`config.mk`:
```
export PLATFORM = asap7
export DESIGN_NAME = rsa_modexp_flat
export DESIGN_NICKNAME = d
export VERILOG_FILES = /design/src/rtl/rsa_pkg.sv /design/src/rtl/rsa_modexp_if.sv /design/src/rtl/rsa_modexp_mod_mult.sv /design/src/rtl/rsa_modexp.sv /design/src/flat_wrapper.sv
export SDC_FILE = /design/constraint.sdc
export NUM_CORES = 2
export LEC_CHECK = 0
export ABC_AREA = 1
export BUFFER_PORTS_ARGS = -buffer_cell BUFx2_ASAP7_75t_R
export CAP_MARGIN = 20
export CORE_ASPECT_RATIO = 0.9
export CORE_UTILIZATION = 60
export CORNER = TC
export DETAILED_ROUTE_END_ITERATION = 12
export PLACE_DENSITY = 0.79
export SLEW_MARGIN = 5
export SYNTH_ARGS = -nofsm -noshare
export SYNTH_HDL_FRONTEND = slang
export SYNTH_SLANG_ARGS = --single-unit
```
`constraint.sdc`:
```
# times in ps, capacitances in fF
create_clock -name clk -period 1296 [get_ports clk]
set_input_delay 129.6 -clock clk [delete_from_list [all_inputs] [get_ports clk]]
set_output_delay 129.6 -clock clk [all_outputs]
set_load 2 [all_outputs]
```
`src/rtl/rsa_pkg.sv`:
```
// Shared definitions for the RSA modular-exponentiation engine and its multipliers.
package rsa_pkg;

  typedef enum logic [2:0] {
    ST_IDLE,
    ST_CHECK,
    ST_STEP,
    ST_MUL,
    ST_DONE
  } state_t;

  localparam int unsigned ONE = 1;

  function automatic int opw(input int w);
    return 2 * w;
  endfunction

endpackage

```
`src/rtl/rsa_modexp_if.sv`:
```
// Start/busy/done job interface between a caller and rsa_modexp.
interface rsa_modexp_if
  import rsa_pkg::*;
#(
  parameter int W = 32
);
  localparam int OPW = opw(W);

  logic           start;
  logic [OPW-1:0] n;
  logic [OPW-1:0] exp;
  logic [OPW-1:0] msg;
  logic [OPW-1:0] result;
  logic           busy;
  logic           done;
  logic           err;

  modport master (
    output start, n, exp, msg,
    input  result, busy, done, err
  );

  modport slave (
    input  start, n, exp, msg,
    output result, busy, done, err
  );
endinterface

```
`src/rtl/rsa_modexp_mod_mult.sv`:
```
// Bit-serial interleaved modular multiplier: o_p = i_a*i_b mod i_n, MSB-first over 2W bits.
module mod_mult
  import rsa_pkg::*;
#(
  parameter  int W   = 32,
  localparam int OPW = opw(W)
) (
  input  logic           clk,
  input  logic           rst_n,
  input  logic           i_start,
  input  logic [OPW-1:0] i_a,
  input  logic [OPW-1:0] i_b,
  input  logic [OPW-1:0] i_n,
  output logic [OPW-1:0] o_p,
  output logic           o_done
);
  localparam int CW = $clog2(OPW + 1);

  logic [OPW-1:0] r_a;
  logic [OPW-1:0] r_b;
  logic [OPW-1:0] r_n;
  logic [OPW-1:0] r_acc;
  logic [OPW-1:0] r_p;
  logic [CW-1:0]  r_cnt;
  logic           r_run;
  logic           r_done;

  logic [OPW+1:0] w_n_ext;
  logic [OPW+1:0] w_sum;
  logic [OPW+1:0] w_sub1;
  logic [OPW+1:0] w_sub2;
  logic [OPW-1:0] w_next;

  // Operands are below n, so 2r+a < 3n: two conditional subtractions always suffice.
  assign w_n_ext = {2'b00, r_n};
  assign w_sum   = {1'b0, r_acc, 1'b0} + (r_b[OPW-1] ? {2'b00, r_a} : '0);
  assign w_sub1  = (w_sum >= w_n_ext) ? (w_sum - w_n_ext) : w_sum;
  assign w_sub2  = (w_sub1 >= w_n_ext) ? (w_sub1 - w_n_ext) : w_sub1;
  assign w_next  = w_sub2[OPW-1:0];

  always_ff @(posedge clk or negedge rst_n) begin
    if (!rst_n) begin
      r_a    <= '0;
      r_b    <= '0;
      r_n    <= '0;
      r_acc  <= '0;
      r_p    <= '0;
      r_cnt  <= '0;
      r_run  <= 1'b0;
      r_done <= 1'b0;
    end else begin
      r_done <= 1'b0;
      if (i_start) begin
        r_a   <= i_a;
        r_b   <= i_b;
        r_n   <= i_n;
        r_acc <= '0;
        r_cnt <= CW'(OPW - 1);
        r_run <= 1'b1;
      end else if (r_run) begin
        r_acc <= w_next;
        r_b   <= {r_b[OPW-2:0], 1'b0};
        r_cnt <= r_cnt - CW'(1);
        if (r_cnt == '0) begin
          r_run  <= 1'b0;
          r_p    <= w_next;
          r_done <= 1'b1;
        end
      end
    end
  end

  assign o_p    = r_p;
  assign o_done = r_done;
endmodule

```
`src/rtl/rsa_modexp.sv`:
```
// RSA modular exponentiation msg^exp mod n, right-to-left square-and-multiply
// over two mod_mult instances running in parallel.
//
// state | meaning
// IDLE  | waiting for start; operands latched on start
// CHECK | reject n < 2 or msg >= n
// STEP  | finish if exponent exhausted, else launch both multipliers
// MUL   | wait for multipliers, fold results, shift exponent
// DONE  | one-cycle done pulse with registered result/err
module rsa_modexp
  import rsa_pkg::*;
#(
  parameter  int W   = 32,
  localparam int OPW = opw(W)
) (
  input  logic         clk,
  input  logic         rst_n,
  rsa_modexp_if.slave  bus
);
  state_t         r_state;
  state_t         w_next_state;

  logic [OPW-1:0] r_n;
  logic [OPW-1:0] r_exp;
  logic [OPW-1:0] r_base;
  logic [OPW-1:0] r_acc;
  logic [OPW-1:0] r_result;
  logic           r_err;

  logic           w_mul_start;
  logic           w_illegal;
  logic           w_mul_done;
  logic [OPW-1:0] w_m0_p;
  logic [OPW-1:0] w_m1_p;
  logic           w_m0_done;
  logic           w_m1_done;

  assign w_illegal  = (r_n < OPW'(2)) || (r_base >= r_n);
  assign w_mul_done = w_m0_done & w_m1_done;

  mod_mult #(.W(W)) u_mul_acc (
    .clk     (clk),
    .rst_n   (rst_n),
    .i_start (w_mul_start),
    .i_a     (r_acc),
    .i_b     (r_base),
    .i_n     (r_n),
    .o_p     (w_m0_p),
    .o_done  (w_m0_done)
  );

  mod_mult #(.W(W)) u_mul_sq (
    .clk     (clk),
    .rst_n   (rst_n),
    .i_start (w_mul_start),
    .i_a     (r_base),
    .i_b     (r_base),
    .i_n     (r_n),
    .o_p     (w_m1_p),
    .o_done  (w_m1_done)
  );

  always_comb begin
    w_next_state = r_state;
    w_mul_start  = 1'b0;
    case (r_state)
      ST_IDLE:  if (bus.start) w_next_state = ST_CHECK;
      ST_CHECK: w_next_state = w_illegal ? ST_DONE : ST_STEP;
      ST_STEP: begin
        if (r_exp == '0) begin
          w_next_state = ST_DONE;
        end else begin
          w_mul_start  = 1'b1;
          w_next_state = ST_MUL;
        end
      end
      ST_MUL:   if (w_mul_done) w_next_state = ST_STEP;
      ST_DONE:  w_next_state = ST_IDLE;
      default:  w_next_state = ST_IDLE;
    endcase
  end

  always_ff @(posedge clk or negedge rst_n) begin
    if (!rst_n) begin
      r_state  <= ST_IDLE;
      r_n      <= '0;
      r_exp    <= '0;
      r_base   <= '0;
      r_acc    <= '0;
      r_result <= '0;
      r_err    <= 1'b0;
    end else begin
      r_state <= w_next_state;
      case (r_state)
        ST_IDLE: begin
          if (bus.start) begin
            r_n    <= bus.n;
            r_exp  <= bus.exp;
            r_base <= bus.msg;
            r_acc  <= OPW'(ONE);
          end
        end
        ST_CHECK: begin
          if (w_illegal) begin
            r_acc    <= '0;
            r_result <= '0;
            r_err    <= 1'b1;
          end
        end
        ST_STEP: begin
          if (r_exp == '0) begin
            r_result <= r_acc;
            r_err    <= 1'b0;
          end
        end
        ST_MUL: begin
          if (w_mul_done) begin
            if (r_exp[0]) r_acc <= w_m0_p;
            r_base <= w_m1_p;
            r_exp  <= r_exp >> 1;
          end
        end
        default: ;
      endcase
    end
  end

  assign bus.busy   = (r_state != ST_IDLE);
  assign bus.done   = (r_state == ST_DONE);
  assign bus.result = r_result;
  assign bus.err    = r_err;
endmodule

```
`src/flat_wrapper.sv`:
```
// flat-port wrapper written by rule: the top's interface ports become plain ports
module rsa_modexp_flat import rsa_pkg::*;
#(
  parameter  int W   = 32,
  localparam int OPW = opw(W)
)
  (clk, rst_n, bus_start, bus_n, bus_exp, bus_msg, bus_result, bus_busy, bus_done, bus_err);
  rsa_modexp_if #(.W(W)) bus_i ();
  input  logic clk;
  input  logic rst_n;
  input wire logic [$bits(bus_i.start)-1:0] bus_start;
  input wire logic [$bits(bus_i.n)-1:0] bus_n;
  input wire logic [$bits(bus_i.exp)-1:0] bus_exp;
  input wire logic [$bits(bus_i.msg)-1:0] bus_msg;
  output wire logic [$bits(bus_i.result)-1:0] bus_result;
  output wire logic [$bits(bus_i.busy)-1:0] bus_busy;
  output wire logic [$bits(bus_i.done)-1:0] bus_done;
  output wire logic [$bits(bus_i.err)-1:0] bus_err;
  assign bus_i.start = bus_start;
  assign bus_i.n = bus_n;
  assign bus_i.exp = bus_exp;
  assign bus_i.msg = bus_msg;
  assign bus_result = bus_i.result;
  assign bus_busy = bus_i.busy;
  assign bus_done = bus_i.done;
  assign bus_err = bus_i.err;
  rsa_modexp #(.W(W)) u_core (.clk(clk), .rst_n(rst_n), .bus(bus_i));
endmodule
```
==> results.ini <==
[die]
initial_core_util=0.602
core_area_um2=2400
rows=172
ioPinCount=262
die_h_um=48.6
die_w_um=53.8
dieArea_um2=2610

[synthesis]
synth_top_area_share=0.241
ys_seq_area_frac=0.241
yosysMostFrequentCell=INVx1
syn_area_um2=1450
yosysTopAreaCell=DFFASRHQNx1
synth_common_cells=INVx1 (2,100), NAND2x1 (1,762), NOR2x1 (1,683)
async_flop_share=1.00
synth-seq-cells=918
ys_warn_count=1
syn_avg_cell_area_um2=0.115
dominantRegCellSynth=DFFASRHQNx1
postSynthCellCount=12626
synthTopCellsByArea=DFFASRHQNx1 (24%), OAI21x1 (12%), NAND2x1 (11%)
ys_types=45

[layout]
antenna_cells=0
n_fill_cell=12536
final_nets=13851
syn_to_final_growth_pct=6.40
drive_above_1_share=0.133
fin_area_um2=1540

[route]
m2_length_mm=12.7
num_vias=118979
route.detailed.drc=0
drt_iter0_drc=2566
antenna_left=0
dr_wl_m3_mm=20.3
wirelength_mm=44.4
wl_per_cell_um=3.12
vias_per_cell=8.38
routed-wl-m4_mm=8.36
drt_pre_antenna_iters=5

[timing]
max-slew-margin-rel=-0.102
min_period_over_period=1.00
finalClockSkew_ps=23.6
tightest_slew_ps=353
hold_viol_final=0
slew_violations=53
setup_viol=7
max_freq_mhz=770
finalSetupTns_ps=-9.22
setup_ws_ps=-3.13
layout_min_cycle_time_ps=1299

[pwr]
peakVddDrop_v=0.00117
power.leakage_uw=1.49
p_per_area_nw_per_um2=873
p_total_uw=1340

[worst_setup_path]
cpMaxStageDelayCell=DFFASRHQNx1
reg2reg_to=u_core.u_mul_acc.r_acc[8]$_DFFE_PN0P_
required_ps=1366
r2r_setup_slack_ps=-3
crit_type=flop to flop
reg2reg_depth=36
crit_top_cell=NOR2x1
crit_fanout=38
endpoint=u_core.u_mul_acc.r_acc[8]$_DFFE_PN0P_
regToRegStartpoint=u_core.u_mul_acc.r_b[63]$_DFFE_PN0P_
endpoint_kind=flop
start_kind=flop
arrival_ps=1369
cp-startpoint=u_core.u_mul_acc.r_b[63]$_DFFE_PN0P_
slowest_delay_ps=62

[outcome]
outcome=finished, violations left
violations=slew limit, setup timing

[global_routing]
grt_pass1_vias=104058
grt_pass1_wl_mm=63.3
grt_max_degree=158
grt.overflow.total=0
grt_usage=0.197

[clocking]
cts_buffers=51
h-tree-depth=2
cts_tree=built
cts.sinks=918
cts-root-buf=BUFx16f
clkTransAtPathRegs_ps=21
insertion_delay_ps=112
clk_path_buf_depth=3

[placed_design]
placed_cell_area_um2=1510
portBuffers=261
gp_congestion=0.745
hpwl_mm=38.0

[min_path]
hp-class=input pin to asynchronous set/reset pin

[run]
maxCapViolations=0

metrics by stage:
stage                     hold WS [ps]  cells  worst slack [ps]  utilization
after floorplan                   54.8  13543               181            -
after global placement            56.2  14097              34.0        0.627
after detailed placement          56.7  14097              26.1        0.627
after CTS                         12.9  14192              16.5        0.639
after global routing              30.4  14206             -4.99        0.641
final                             29.9  14206             -3.13        0.641
layer usage:
metal / GRT usage / vias to the layer above / share of wire
M7: 0.00679 / - / 0.0042
M1: - / 41894 / -
M6: 0.00286 / 28 / 0.0034
M5: 0.0680 / 122 / 0.058
M2: 0.421 / 63907 / 0.29
M4: 0.0973 / 1470 / 0.19
M3: 0.379 / 11558 / 0.46
kinds of logic after synthesis:
logic type | after synthesis | synth area share
simple gates | 4687 | 0.308
flops | 918 | 0.241
fa+ha+maj | 34 | 0.00359
buf+inv | 2560 | 0.0907
other cells | 1 | 0.0000302
compound gates | 4037 | 0.314
xor+xnor | 389 | 0.0431
worst max-delay path: cells and delay by family (launching register included):
| family | cells | cell delay, ps |
|---|---|---|
| AO/OA/AOI/OAI | 6 | 144 |
| flip-flops | 1 | 62 |
| AND/OR/NAND/NOR | 25 | 776 |
| buffers and inverters | 5 | 160 |
layout make-up:
cell class	count	area, um2	share of cell area
Inverter	2121	93.4	0.0607
Clock inverter	32	5.99	0.00389
Multi-Input combinational cell	9147	969	0.629
Tap cell	518	15.1	0.00981
Clock buffer	63	23.7	0.0154
Tie cell	918	40.2	0.0261
Sequential cell	918	348	0.226
Timing Repair Buffer	489	44.2	0.0287
power by group:
group          leakage [uW]  internal, uW  total (uW)  switching [uW]
clock network        0.0436           429         767             338
registers             0.146           526         526               0
logic                  1.30          9.29        50.9            40.3
total                  1.49           964        1340             378
state kept, by name, indices dropped and copies added, names as in the netlist, 3 cells and up:
register,cells
u_core.bus.result,64
u_core.r_acc,64
u_core.r_base,64
u_core.r_exp,64
u_core.r_n,64
u_core.r_state,3
u_core.u_mul_acc.o_p,64
u_core.u_mul_acc.r_a,64
u_core.u_mul_acc.r_acc,64
u_core.u_mul_acc.r_b,64
u_core.u_mul_acc.r_cnt,7
u_core.u_mul_acc.r_n,64
u_core.u_mul_sq.o_p,64
u_core.u_mul_sq.r_a,64
u_core.u_mul_sq.r_acc,64
u_core.u_mul_sq.r_b,64
u_core.u_mul_sq.r_cnt,7
timing repair:
| item | 4_1_cts | 5_1_grt |
|---|---|---|
| endpoints found under the setup margin | 0 | 128 |
| hold buffers | 0 | 0 |
| setup buffers | 0 | 12 |
| resized for setup | 0 | 29 |
worst min path at each step:
| stage | start | endpoint | slack [ps] | cells past startpoint |
|---|---|---|---|---|
| finish | rst_n | u_core.bus.result[47]$_DFFE_PN0P_ | 30 | 1 |
| global route | rst_n | u_core.bus.result[47]$_DFFE_PN0P_ | 30 | 1 |
| CTS | bus_n[55] | u_core.r_n[55]$_DFFE_PN0P_ | 13 | 2 |
| detailed placement | u_core.r_acc[4]$_DFFE_PN0P_ | u_core.r_acc[4]$_DFFE_PN0P_ | 57 | 1 |
| global placement | u_core.r_acc[54]$_DFFE_PN0P_ | u_core.r_acc[54]$_DFFE_PN0P_ | 56 | 1 |
| floorplan | u_core.r_acc[10]$_DFFE_PN0P_ | u_core.r_acc[10]$_DFFE_PN0P_ | 55 | 1 |
cell usage in the layout, fill, tap and decap left out, types with 6 or more instances in the layout:
cell type,Yosys,routed
BUFx24,0,49
DFFASRHQNx1,918,918
AO32x1,6,6
OR3x1,160,160
OR2x2,9,9
AND4x1,29,29
FAx1,10,10
INVx1,2100,2090
MAJx2,24,24
OA21x2,166,166
NAND3x1,199,198
NAND2x2,58,65
AOI221x1,6,6
XNOR2x2,53,53
NOR2x2,44,56
INVx2,19,23
BUFx3,64,171
AO21x1,710,708
AOI22x1,9,9
NOR2x1,1683,1671
BUFx10,1,19
XOR2x2,336,336
INVx4,0,9
BUFx6f,29,39
BUFx2,309,263
OAI21x1,1484,1484
NOR3x1,191,190
INVx3,2,11
AOI211x1,12,12
AND5x1,18,18
OA211x2,131,131
AO22x1,81,81
TIEHIx1,1,918
AND2x2,352,352
AND3x1,175,175
AOI21x1,1294,1294
NAND2x1,1762,1755
AO221x1,136,136
Power figures use the tool's default switching activity.
